===== src/rtl/interboard_pkg.sv =====
// Shared definitions for the inter-board Request/Ack link.
// Holds the message field widths, the bus width, the sequencer state
// encodings (ordered to match the receiver's WAIT_1..FINISH states), the
// word-handshake state encodings, the latched message record and the
// helper that maps a sequencer state to the zero-extended bus word.
package interboard_pkg;

    localparam int DATA_W     = 6;
    localparam int WORD_COUNT = 6;
    localparam int MSG_W      = 4;
    localparam int BX_W       = 5;
    localparam int BY_W       = 3;
    localparam int CARD_W     = 6;
    localparam int LEN_W      = 3;
    localparam int DIR_W      = 1;

    typedef enum logic [2:0] {
        SEQ_IDLE   = 3'd0,
        SEQ_W1     = 3'd1,
        SEQ_W2     = 3'd2,
        SEQ_W3     = 3'd3,
        SEQ_W4     = 3'd4,
        SEQ_W5     = 3'd5,
        SEQ_W6     = 3'd6,
        SEQ_FINISH = 3'd7
    } seq_state_t;

    typedef enum logic [1:0] {
        SS_IDLE = 2'd0,
        SS_REQ  = 2'd1,
        SS_HOLD = 2'd2,
        SS_GAP  = 2'd3
    } ss_state_t;

    typedef struct packed {
        logic [MSG_W-1:0]  msg_type;
        logic [BX_W-1:0]   block_x;
        logic [BY_W-1:0]   block_y;
        logic [CARD_W-1:0] card;
        logic [LEN_W-1:0]  sel_len;
        logic [DIR_W-1:0]  move_dir;
    } msg_t;

    // Word presented on the bus while the sequencer sits in state s.
    function automatic logic [DATA_W-1:0] msg_word(input msg_t m, input seq_state_t s);
        logic [DATA_W-1:0] w;
        w = '0;
        case (s)
            SEQ_W1:  w = DATA_W'(m.msg_type);
            SEQ_W2:  w = DATA_W'(m.block_x);
            SEQ_W3:  w = DATA_W'(m.block_y);
            SEQ_W4:  w = DATA_W'(m.card);
            SEQ_W5:  w = DATA_W'(m.sel_len);
            SEQ_W6:  w = DATA_W'(m.move_dir);
            default: w = '0;
        endcase
        return w;
    endfunction

endpackage


===== src/rtl/send_all_single_send.sv =====
// single_send: one-word Request/Ack handshake engine.
// Synchronises the remote Ack, raises Request with the registered word,
// drops Request once Ack is seen, waits for Ack to fall, then idles for
// GAP_CYCLES before pulsing word_done.
// Ports:
//   clk, rst        clock, synchronous active-high reset
//   ack             remote Ack pin (asynchronous to clk)
//   word_start      one-cycle pulse: capture word and start the handshake
//   word            word to send
//   request         registered Request to the remote board
//   data            registered bus word, stable from REQ to end of word
//   word_done       one-cycle pulse when the word is fully complete
import interboard_pkg::*;

module single_send #(
    parameter int GAP_CYCLES  = 2,
    parameter int SYNC_STAGES = 2
) (
    input  logic              clk,
    input  logic              rst,
    input  logic              ack,
    input  logic              word_start,
    input  logic [DATA_W-1:0] word,
    output logic              request,
    output logic [DATA_W-1:0] data,
    output logic              word_done
);

    localparam logic [3:0] GAP_LAST = 4'(GAP_CYCLES - 1);

    logic [SYNC_STAGES-1:0] sync;
    logic                   ack_s;
    ss_state_t              state;
    logic [3:0]             gap_cnt;

    assign ack_s = sync[SYNC_STAGES-1];

    always_ff @(posedge clk) begin
        if (rst) begin
            sync      <= '0;
            state     <= SS_IDLE;
            request   <= 1'b0;
            data      <= '0;
            gap_cnt   <= '0;
            word_done <= 1'b0;
        end else begin
            sync      <= {sync[SYNC_STAGES-2:0], ack};
            word_done <= 1'b0;
            case (state)
                // ack_s is ignored here, so stray Ack pulses cannot start anything
                SS_IDLE: begin
                    if (word_start) begin
                        data    <= word;
                        request <= 1'b1;
                        state   <= SS_REQ;
                    end
                end
                // No timeout: waits for Ack indefinitely
                SS_REQ: begin
                    if (ack_s) begin
                        request <= 1'b0;
                        state   <= SS_HOLD;
                    end
                end
                SS_HOLD: begin
                    if (!ack_s) begin
                        gap_cnt <= '0;
                        state   <= SS_GAP;
                    end
                end
                // data is left untouched until the next word_start
                SS_GAP: begin
                    if (gap_cnt == GAP_LAST) begin
                        word_done <= 1'b1;
                        state     <= SS_IDLE;
                    end else begin
                        gap_cnt <= gap_cnt + 4'd1;
                    end
                end
                default: state <= SS_IDLE;
            endcase
        end
    end

endmodule


===== src/rtl/send_all.sv =====
// send_all: transmitting end of the inter-board Request/Ack link.
// Latches a six-field game message on a ctrl_en pulse and sends it as six
// zero-extended 6-bit words (msg_type, block_x, block_y, card, sel_len,
// move_dir) through one single_send handshake engine.
// Ports:
//   clk, rst, interboard_rst   clock and two synchronous active-high resets
//   Ack                        remote acknowledge (asynchronous)
//   ctrl_en, ctrl_*            one-pulse send command and message fields
//   Request, interboard_data   registered link outputs
//   busy                       message in progress
//   done                       one-cycle pulse, whole message acknowledged
import interboard_pkg::*;

module send_all #(
    parameter int GAP_CYCLES  = 2,
    parameter int SYNC_STAGES = 2
) (
    input  logic              clk,
    input  logic              rst,
    input  logic              interboard_rst,
    input  logic              Ack,
    input  logic              ctrl_en,
    input  logic [MSG_W-1:0]  ctrl_msg_type,
    input  logic [BX_W-1:0]   ctrl_block_x,
    input  logic [BY_W-1:0]   ctrl_block_y,
    input  logic [CARD_W-1:0] ctrl_card,
    input  logic [LEN_W-1:0]  ctrl_sel_len,
    input  logic [DIR_W-1:0]  ctrl_move_dir,
    output logic              Request,
    output logic [DATA_W-1:0] interboard_data,
    output logic              busy,
    output logic              done
);

    logic              rst_all;
    seq_state_t        state;
    msg_t              msg;
    logic              word_start;
    logic              word_done;
    logic [DATA_W-1:0] word;

    // A link abort behaves exactly like a local reset: the message is dropped.
    assign rst_all = rst | interboard_rst;
    assign word    = msg_word(msg, state);

    always_ff @(posedge clk) begin
        if (rst_all) begin
            state      <= SEQ_IDLE;
            msg        <= '0;
            busy       <= 1'b0;
            done       <= 1'b0;
            word_start <= 1'b0;
        end else begin
            word_start <= 1'b0;
            done       <= 1'b0;
            case (state)
                SEQ_IDLE: begin
                    if (ctrl_en && !busy) begin
                        msg        <= '{msg_type: ctrl_msg_type, block_x: ctrl_block_x,
                                        block_y: ctrl_block_y, card: ctrl_card,
                                        sel_len: ctrl_sel_len, move_dir: ctrl_move_dir};
                        busy       <= 1'b1;
                        word_start <= 1'b1;
                        state      <= SEQ_W1;
                    end
                end
                SEQ_W1: if (word_done) begin state <= SEQ_W2; word_start <= 1'b1; end
                SEQ_W2: if (word_done) begin state <= SEQ_W3; word_start <= 1'b1; end
                SEQ_W3: if (word_done) begin state <= SEQ_W4; word_start <= 1'b1; end
                SEQ_W4: if (word_done) begin state <= SEQ_W5; word_start <= 1'b1; end
                SEQ_W5: if (word_done) begin state <= SEQ_W6; word_start <= 1'b1; end
                SEQ_W6: if (word_done) begin state <= SEQ_FINISH; done <= 1'b1; end
                // busy stays high through the done cycle, so a ctrl_en there is ignored
                SEQ_FINISH: begin
                    busy  <= 1'b0;
                    state <= SEQ_IDLE;
                end
                default: state <= SEQ_IDLE;
            endcase
        end
    end

    single_send #(
        .GAP_CYCLES  (GAP_CYCLES),
        .SYNC_STAGES (SYNC_STAGES)
    ) u_single_send (
        .clk        (clk),
        .rst        (rst_all),
        .ack        (Ack),
        .word_start (word_start),
        .word       (word),
        .request    (Request),
        .data       (interboard_data),
        .word_done  (word_done)
    );

endmodule


===== config.mk =====
export PLATFORM = ihp-sg13g2
export DESIGN_NAME = send_all
export DESIGN_NICKNAME = d
export VERILOG_FILES = /design/src/rtl/interboard_pkg.sv /design/src/rtl/send_all_single_send.sv /design/src/rtl/send_all.sv
export SDC_FILE = /design/constraint.sdc
export NUM_CORES = 1
export LEC_CHECK = 0
export BUFFER_PORTS_ARGS = -buffer_cell sg13g2_buf_1
export CAP_MARGIN = 40
export CORE_UTILIZATION = 55
export CTS_CLUSTER_DIAMETER = 50
export DETAILED_ROUTE_END_ITERATION = 8
export PLACE_DENSITY_LB_ADDON = 0.2
export REMOVE_ABC_BUFFERS = 1
export SLEW_MARGIN = 40
export SYNTH_ARGS = -nofsm -noshare
export SYNTH_HDL_FRONTEND = slang
export SYNTH_SLANG_ARGS = --single-unit

===== constraint.sdc =====
create_clock -name clk -period 1.7 [get_ports clk]
set_clock_uncertainty 0.2 [all_clocks]
set_input_delay 0.34 -clock clk [delete_from_list [all_inputs] [get_ports clk]]
set_output_delay 0.34 -clock clk [all_outputs]
set_load 0.05 [all_outputs]

==> metrics.yaml, run 1 <==
worst_setup_path:
  critPathTopFamily: "simple AND/OR/NAND/NOR gates"
  cp.required_ns: 1.61
  slowest_stage: "nand3b_1"
  crit_fanout: 8
  endpoint_kind: "flip-flop"
  cp-start-kind: "flip-flop"
  path_class: "reg2reg"
  crit_path_cell_trace: "nor3_1, nand3b_1, buf_2, nand2_1, a21oi_2"
  cpPeakStageDelay_ns: 0.35
  path_buf_inv: 1
  arrival_ns: 1.31
logic_synthesis:
  ys_types: 31
  synth_cells: 226
  syn-cell-area_um2: 4080
  synth-seq-cells: 44
  ys_seq_area_share_pct: 52.8
  yosysWarnings: 1
  synth_area_per_cell_um2: 18.0
timing:
  setup_ws_ns: 0.298
  slew_headroom_pct: 85.8
  worst_slew_pin_slew_ns: 0.355
  finalSetupViolations: 0
  hold_viol: 0
  fmax_mhz: 713
  rsz0062_at_grt: "false"
  slew_viol_final: 0
  period_needed_ns: 1.40
  drv_fanout: 0
  period_share_pct: 82.5
placed_design:
  pre_cts_ws_ns: 0.297
  gp_congestion: 0.474
  dp_hpwl_um: 5220
  port_buffers: 35
  dp.cells: 312
run_status:
  status: "finished clean"
routing:
  drtIter0Drc: 46
  drc_errors: 0
  drt-vias-per-instance: 5.30
  metal3_wirelength_um: 2870
  antenna_left: 0
  firstDrtPassIters: 4
  vias: 1723
  metal4WireLength_um: 46
  drt-metal2-wl_um: 3710
  detail_route.wl_per_cell_um: 20.4
  routed_wl_um: 6630
clocking:
  clock-root-buffer: "buf_4"
  clock_path_buffers: 2
  ctsHoldBuffers: 0
  clock_latency_ns: 0.23
  clock-sinks: 44
  cts_setup_buffers: 0
  cts_tree: "done"
  cts_buffers: 9
  htreeDepth: 3
  clk_pin_slew_ns: 0.04
  cts-resized-gates: 0
power:
  clkPwrFrac_pct: 21.5
  pwr-share-comb_pct: 6.6
  vdd_drop_max_v: 0.00434
  sequentialPowerShare_pct: 71.9
  swShare_pct: 16.2
  intPower_mw: 1.67
  power.density_nw_per_um2: 417
  cellLeakagePower_nw: 160
  power_switching_uw: 324
final_layout:
  drive_gt1_share_pct: 16.3
  final_common_cell: "buf_1"
  layout_common_cells: "buf_1, dfrbpq_1, tiehi"
  area_growth_pct: 17.3
  fin_cells: 325
  fin_nets: 350
  num_antenna_cells: 0
min_path:
  hp-class: "in2reg"
die:
  row_count: 22
  dieArea_um2: 14700
  die_w_um: 121
  die_h_um: 121
  start_util_pct: 57.4
  core-area_um2: 7110
  taps: 0
  ios: 36
global_route:
  antenna_found_initial: 0
  grt_pass1_wl_um: 11000
  grt_pass1_vias: 1856
  track_usage_pct: 6.97
  grt_max_degree: 9
  grt_overflow: 0
flow_run:
  maxCapViolations: 0
state kept, by name, summed over array words and instances (netlist names):
name,cells
busy,1
done,1
msg,22
state,3
u_single_send.data,6
u_single_send.gap_cnt,4
u_single_send.request,1
u_single_send.state,2
u_single_send.sync,2
u_single_send.word_done,1
word_start,1
power by group through the flow:
stage | Clock [mW] | Combinational, mW | Sequential, mW
5_1_grt | 0.482 | 0.148 | 1.43
3_3_place_gp | 0 | 0.127 | 1.45
3_5_place_dp | 0 | 0.130 | 1.45
6_report | 0.430 | 0.131 | 1.43
4_1_cts | 0.442 | 0.131 | 1.43
2_1_floorplan | 0 | 0.0750 | 1.46
path summary, 6_finish.rpt:
kind	startpoint	end	slack (ns)	depth (start not counted)
worst max-delay path	state[1]	msg[15]	0.30	5
worst min-delay path	Ack	u_single_send.sync[0]	0.05	2
worst min register to register	u_single_send.sync[0]	u_single_send.sync[1]	0.06	1
worst max register to register	state[1]	msg[15]	0.30	5
cells by family (layout without fill, tap and decap cells):
| group | Yosys count | after routing | share of synthesized area (%) |
|---|---|---|---|
| AOI/OAI and AO/OA | 56 | 56 | 16.0 |
| xor gates and xnor gates | 2 | 2 | 0.712 |
| buffers and inverters | 21 | 77 | 5.47 |
| DFF | 44 | 44 | 52.8 |
| muxes | 7 | 7 | 3.11 |
| other | 1 | 44 | 0.178 |
| and+or+nand+nor | 95 | 95 | 21.7 |
synthesized netlist by cell type:
master / number / area share, %
buf_2: 1 / 0.22
nor2_1: 10 / 1.8
a21oi_1: 15 / 3.3
dfrbpq_1: 44 / 53
nor3_1: 2 / 0.44
nor2_2: 1 / 0.27
and2_1: 2 / 0.44
nand2_2: 20 / 5.3
tiehi: 1 / 0.18
or2_1: 3 / 0.67
nand2_1: 32 / 5.7
nor4_2: 1 / 0.53
buf_4: 4 / 1.4
a21o_1: 1 / 0.31
a221oi_1: 4 / 1.4
nand3b_1: 4 / 1.2
and4_1: 1 / 0.36
nand3_1: 3 / 0.67
a22oi_1: 5 / 1.3
nand2b_1: 2 / 0.44
and3_1: 4 / 1.2
mux2_1: 7 / 3.1
buf_1: 8 / 1.4
xnor2_1: 2 / 0.71
a21oi_2: 20 / 7.1
or3_1: 2 / 0.62
nand4_1: 4 / 1.1
buf_8: 3 / 1.7
nor2b_1: 4 / 0.89
inv_1: 5 / 0.67
o21ai_1: 11 / 2.4
routing by layer:
layer / vias to the layer above / global-route usage, % / share of wire (%)
Metal1: 967 / - / -
Metal2: 736 / 18.0 / 56
Metal3: 20 / 10.8 / 43
Metal4: 0 / 0 / 0.69
Metal5: - / 0 / 0
stage by stage:
| step | TNS, ns | cell area (um2) | power, mW | hold slack (ns) | utilization [%] |
|---|---|---|---|---|---|
| 2_1_floorplan | -2.25 | 4190 | 1.53 | 0.0440 | - |
| 3_3_place_gp | 0 | 4630 | 1.58 | 0.0529 | 65.2 |
| 3_5_place_dp | 0 | 4630 | 1.58 | 0.0509 | 65.2 |
| 4_1_cts | 0 | 4780 | 2.01 | 0.0373 | 67.3 |
| 5_1_grt | 0 | 4780 | 2.06 | 0.0206 | 67.3 |
| 6_report | 0 | 4780 | 2.00 | 0.0469 | 67.3 |
final cells by class:
| class | count | area [um2] |
|---|---|---|
| Timing Repair Buffer | 59 | 437 |
| Fill cell | 368 | 2320 |
| Clock buffer | 9 | 131 |
| Inverter | 5 | 27.2 |
| Sequential cell | 44 | 2160 |
| Tie cell | 44 | 319 |
| Multi-Input combinational cell | 160 | 1690 |
| Clock inverter | 4 | 21.8 |
Power figures use the tool's default switching activity.
==> run 2, diff against run 1 <==
==> constraint.sdc (replaced) <==
create_clock -name clk -period 1.3 [get_ports clk]
set_clock_uncertainty 0.2 [all_clocks]
set_input_delay 0.26 -clock clk [delete_from_list [all_inputs] [get_ports clk]]
set_output_delay 0.26 -clock clk [all_outputs]
set_load 0.05 [all_outputs]
==> metrics.yaml, run 2 (synthesis results as in run 1) <==
final_layout:
  final_common_cell: "buf_1"  # unchanged
  layout_common_cells: "buf_1, tiehi, dfrbpq_1"  # was buf_1, dfrbpq_1, tiehi
  area_growth_pct: 29.7  # was 17.3%
  largest_register: "msg"  # unchanged
  largest_register_ffs: 22  # unchanged
  fin_cells: 357  # was 325
  drive_gt1_share_pct: 17.1  # was 16.3%
  num_antenna_cells: 0  # unchanged
  largestRegisters: "msg: 22 flops, u_single_send.data: 6 flops, u_single_send.gap_cnt: 4 flops"  # unchanged
  fin_nets: 382  # was 350
global_route:
  track_usage_pct: 7.19  # was 6.97%
  grt_overflow: 0  # unchanged
  antenna_found_initial: 0  # unchanged
  grt_max_degree: 9  # unchanged
  grt_pass1_vias: 1995  # was 1856
  grt_pass1_wl_um: 11500  # was 11000 um
timing:
  drv_fanout: 0  # unchanged
  fmax_mhz: 813  # was 713 MHz
  hold_viol: 0  # unchanged
  worst_slew_pin_slew_ns: 0.231  # was 0.355 ns
  period_share_pct: 94.7  # was 82.5%
  setup_ws_ns: 0.0694  # was 0.298 ns
  tns_ns: 0  # unchanged
  finalSetupViolations: 0  # unchanged
  period_needed_ns: 1.23  # was 1.40 ns
  rsz0062_at_grt: "false"  # unchanged
  slew_viol_final: 0  # unchanged
  slew_headroom_pct: 90.8  # was 85.8%
power:
  intPower_mw: 2.24  # was 1.67 mW
  pwr-share-comb_pct: 8.7  # was 6.6%
  swShare_pct: 16.3  # was 16.2%
  power.total_mw: 2.68  # was 2.00 mW
  sequentialPowerShare_pct: 70.1  # was 71.9%
  cellLeakagePower_nw: 141  # was 160 nW
  power.density_nw_per_um2: 506  # was 417 nW/um2
  power_switching_uw: 436  # was 324 uW
  vdd_drop_max_v: 0.00815  # was 0.00434 V
  clkPwrFrac_pct: 21.1  # was 21.5%
worst_setup_path:
  timing.rr.start: "state[0]"  # was state[1]
  crit_fanout: 8  # unchanged
  path_class: "reg2reg"  # unchanged
  path_buf_inv: 3  # was 1
  cp-start-kind: "flip-flop"  # unchanged
  arrival_ns: 1.14  # was 1.31 ns
  path_common_cell: "buf_1"
  reg2reg_depth: 6  # was 5
  cpPeakStageDelay_ns: 0.23  # was 0.35 ns
  rrSetupSlack_ns: 0.07  # was 0.30 ns
  crit_path_cell_trace: "buf_1, nor4_2, buf_8, buf_1, nand2_2, a21oi_2"  # was nor3_1, nand3b_1, buf_2, nand2_1, a21oi_2
  critPathTopFamily: "buffers and inverters"  # was simple AND/OR/NAND/NOR gates
  reg2reg_to: "msg[20]"  # was msg[15]
  slowest_stage: "dfrbpq_1"  # was nand3b_1
  cp.required_ns: 1.21  # was 1.61 ns
  endpoint_kind: "flip-flop"  # unchanged
routing:
  drt-vias-per-instance: 5.11  # was 5.30
  antenna_left: 0  # unchanged
  vias: 1824  # was 1723
  firstDrtPassIters: 4  # unchanged
  detail_route.wl_per_cell_um: 20.0  # was 20.4 um
  routed_wl_um: 7140  # was 6630 um
  drc_errors: 0  # unchanged
  drtIter0Drc: 81  # was 46
die:
  die_h_um: 121  # unchanged
  row_count: 22  # unchanged
  dieArea_um2: 14700  # unchanged
  core-area_um2: 7110  # unchanged
  ios: 36  # unchanged
  start_util_pct: 57.4  # unchanged
  taps: 0  # unchanged
  die_w_um: 121  # unchanged
placed_design:
  gp_congestion: 0.473  # was 0.474
  dp.cells: 318  # was 312
  dp_hpwl_um: 5310  # was 5220 um
  port_buffers: 35  # unchanged
  pre_cts_ws_ns: 0.0476  # was 0.297 ns
min_path:
  worstHoldPathCells: 1  # was 2
  hold_start: "u_single_send.sync[0]"  # was Ack
  hp-class: "reg2reg"  # was in2reg
  min_to: "u_single_send.sync[1]"  # was u_single_send.sync[0]
clocking:
  htreeDepth: 3  # unchanged
  clock_latency_ns: 0.23  # about the same
  clock-sinks: 44  # unchanged
  cts_tree: "done"  # unchanged
  clk_pin_slew_ns: 0.05  # was 0.04 ns
  clock_path_buffers: 2  # unchanged
  cts_buffers: 9  # unchanged
  clock-root-buffer: "buf_4"  # unchanged
run_status:
  status: "finished clean"  # unchanged
flow_run:
  maxCapViolations: 0  # unchanged
## run 2: cell types whose count changed in the layout (fill, tap and decap cells not counted)
cell / delta
nor3_2: +1
dlygate4sd3_1: +23
buf_4: +3
buf_8: +2
nor3_1: -1
buf_1: +4
dfrbpq_1: -2
dfrbpq_2: +2
## run 2: routing by layer
| layer | global-route usage [%] | share of wire [%] | up-vias | routed length [um] |
|---|---|---|---|---|
| Metal1 | - | - | 1026 | - |
| Metal4 | 0.391 | 2.1 | 2 | 151 |
| Metal2 | 18.3 | 56 | 767 | 3990 |
| Metal5 | 0 | 0 | - | 0 |
| Metal3 | 11.0 | 42 | 29 | 2990 |
## run 2: worst max-delay path by stage
stage / startpoint / endpoint / cells past startpoint
final: state[0] / msg[20] / 6
after global routing: state[0] / msg[3] / 6
after floorplan: state[1] / msg[6] / 4
after CTS: state[2] / msg[16] / 6
after global placement: ctrl_en / msg[10] / 7
after detailed placement: ctrl_en / msg[16] / 7
## run 2: repair_timing
action	4_1_cts	5_1_grt
gates resized for setup	0	7
setup endpoints to repair	0	20
setup buffers	0	3
endpoints found under the hold margin	20	3
hold buffers	20	3
## run 2: metrics by stage
| step | area (um2) | hold slack [ns] | util, % |
|---|---|---|---|
| 2_1_floorplan | 4190 | 0.0440 | - |
| 3_5_place_dp | 4710 | 0.0511 | 66.3 |
| 6_report | 5290 | 0.0651 | 74.5 |
| 4_1_cts | 5190 | 0.000160 | 73.0 |
| 5_1_grt | 5290 | 0.0801 | 74.5 |
| 3_3_place_gp | 4710 | 0.0465 | 66.3 |
## run 2: worst register-to-register path, stage delays in order, from the launching register on
cell	delay, ns
dfrbpq_1	0.23
buf_1	0.11
nor4_2	0.19
buf_8	0.13
buf_1	0.11
nand2_2	0.08
a21oi_2	0.06
## run 2: area by class of cell
cell class	count	area (um2)
clock buffers	9	131
tie cells	44	319
repair buffers	91	933
flip-flops and latches	44	2160
inverters	5	27.2
multi-input cells	160	1700
fillers	329	1810
clock inverters	4	21.8
## run 2: power groups by stage
stage / logic [mW] / registers (mW) / clock network (mW)
finish: 0.233 / 1.88 / 0.566
global placement: 0.176 / 1.90 / 0
global route: 0.256 / 1.88 / 0.639
CTS: 0.216 / 1.88 / 0.582
floorplan: 0.0981 / 1.91 / 0
detailed placement: 0.179 / 1.90 / 0
==> run 3, diff against run 2 <==
--- a/config.mk
+++ b/config.mk
@@ -10,7 +10,7 @@
 export CORE_UTILIZATION = 55
 export CTS_CLUSTER_DIAMETER = 50
 export DETAILED_ROUTE_END_ITERATION = 8
-export PLACE_DENSITY_LB_ADDON = 0.2
+export PLACE_DENSITY = 0.8
 export REMOVE_ABC_BUFFERS = 1
 export SLEW_MARGIN = 40
 export SYNTH_ARGS = -nofsm -noshare
==> constraint.sdc (replaced) <==
create_clock -name clk -period 1.2 [get_ports clk]
set_clock_uncertainty 0.2 [all_clocks]
set_input_delay 0.24 -clock clk [delete_from_list [all_inputs] [get_ports clk]]
set_output_delay 0.24 -clock clk [all_outputs]
set_load 0.05 [all_outputs]
==> metrics.yaml, run 3 (synthesis results as in run 1) <==
placed_design:
  dp_hpwl_um: 5540  # was 5310 um
  gp_congestion: 0.474  # was 0.473
  dp.cells: 320  # was 318
  pre_cts_ws_ns: -0.0116  # was 0.0476 ns
  port_buffers: 35  # unchanged
power:
  cellLeakagePower_nw: 139  # was 141 nW
  vdd_drop_max_v: 0.00556  # was 0.00815 V
  power.density_nw_per_um2: 537  # was 506 nW/um2
timing:
  slew_viol_final: 0  # unchanged
  period_needed_ns: 1.17  # was 1.23 ns
  setup_ws_ns: 0.0267  # was 0.0694 ns
  finalSetupViolations: 0  # unchanged
  rsz0062_at_grt: "true"  # was false
  tns_ns: 0  # unchanged
  period_share_pct: 97.8  # was 94.7%
  worst_slew_pin_slew_ns: 0.223  # was 0.231 ns
  drv_fanout: 0  # unchanged
  fmax_mhz: 852  # was 813 MHz
  slew_headroom_pct: 91.1  # was 90.8%
  hold_viol: 0  # unchanged
routing:
  antenna_left: 0  # unchanged
  vias: 1935  # was 1824
  routed_wl_um: 7420  # was 7140 um
  drt-vias-per-instance: 5.33  # was 5.11
  drtIter0Drc: 103  # was 81
  detail_route.wl_per_cell_um: 20.4  # was 20.0 um
  drc_errors: 0  # unchanged
  firstDrtPassIters: 4  # unchanged
die:
  die_h_um: 121  # unchanged
  start_util_pct: 57.4  # unchanged
  core-area_um2: 7110  # unchanged
  row_count: 22  # unchanged
  ios: 36  # unchanged
  dieArea_um2: 14700  # unchanged
  die_w_um: 121  # unchanged
  taps: 0  # unchanged
worst_setup_path:
  crit_fanout: 8  # unchanged
  endpoint_kind: "flip-flop"  # unchanged
  arrival_ns: 1.08  # was 1.14 ns
  reg2reg_depth: 6  # unchanged
  cp.required_ns: 1.10  # was 1.21 ns
  cp-start-kind: "flip-flop"  # unchanged
  path_class: "reg2reg"  # unchanged
final_layout:
  final_common_cell: "buf_1"  # unchanged
  regArea_um2: 2160  # about the same
  fin_cells: 363  # was 357
  num_antenna_cells: 0  # unchanged
  post-route-util_pct: 76.3  # was 74.5%
  multi_input_area_um2: 1710  # was 1700 um2
  fin_nets: 388  # was 382
  largest_register_ffs: 22  # unchanged
  largest_register: "msg"  # unchanged
  largestRegisters: "msg: 22 flops, u_single_send.data: 6 flops, u_single_send.gap_cnt: 4 flops"  # unchanged
  area_growth_pct: 32.9  # was 29.7%
  layout_common_cells: "buf_1, tiehi, dfrbpq_1"  # unchanged
  drive_gt1_share_pct: 19.8  # was 17.1%
  nFillCells: 312  # was 329
clocking:
  clock-root-buffer: "buf_4"  # unchanged
  clock_path_buffers: 2  # unchanged
  clock-sinks: 44  # unchanged
  cts_buffers: 9  # unchanged
  clock_latency_ns: 0.23  # about the same
  cts_tree: "done"  # unchanged
  htreeDepth: 3  # unchanged
  clk_pin_slew_ns: 0.04  # was 0.05 ns
min_path:
  worstHoldPathCells: 1  # unchanged
  hp-class: "reg2reg"  # unchanged
global_route:
  track_usage_pct: 7.48  # was 7.19%
  grt_pass1_vias: 2000  # was 1995
  grt_pass1_wl_um: 11900  # was 11500 um
  antenna_found_initial: 0  # unchanged
  grt_max_degree: 9  # unchanged
  grt_overflow: 0  # unchanged
flow_run:
  maxCapViolations: 0  # unchanged
run_status:
  status: "finished clean"  # unchanged
-- run 3: per-layer routing --
metal,part of all wire (%),vias up,routed length (um),global-route usage [%]
Metal1,-,1035,-,-
Metal4,4.2,2,309,0.163
Metal5,0.15,-,11,0
Metal2,56,837,4130,20.1
Metal3,40,61,2970,10.8
-- run 3: final timing paths --
kind	startpoint	endpoint	slack [ns]
max	state[2]	msg[6]	0.03
min	u_single_send.sync[0]	u_single_send.sync[1]	0.06
max reg2reg	state[2]	msg[6]	0.03
min reg2reg	u_single_send.sync[0]	u_single_send.sync[1]	0.06
-- run 3: stage by stage --
step | power, mW | instance area, um2 | hold slack, ns
floorplan | 2.17 | 4190 | 0.0440
global placement | 2.27 | 4800 | 0.0470
detailed placement | 2.27 | 4800 | 0.0528
CTS | 2.91 | 5350 | 0.0656
global route | 3.01 | 5420 | 0.0775
finish | 2.91 | 5420 | 0.0626
-- run 3: layout make-up --
type / count / area share (%)
Timing Repair Buffer: 97 / 19.5
Inverter: 5 / 0.502
Sequential cell: 44 / 39.9
Clock inverter: 4 / 0.402
Tie cell: 44 / 5.89
Clock buffer: 9 / 2.41
Multi-Input combinational cell: 160 / 31.5
-- run 3: critical path, cell delays in order (launching register included) --
cell	delay [ns]
dfrbpq_2	0.21
or2_1	0.14
nor4_2	0.16
buf_8	0.13
buf_8	0.09
nand2_1	0.05
a21oi_1	0.07
-- run 3: timing repair --
item,in CTS,in global routing
setup buffers,2,5
endpoints found under the setup margin,3,27
hold endpoints to repair,23,0
pin swaps,0,3
hold buffers,23,0
resized for setup,0,10
-- run 3: power breakdown --
part,switching (mW),internal (mW)
clock,0.317,0.285
combinational,0.138,0.138
sequential,0.0131,2.02
total,0.468,2.44
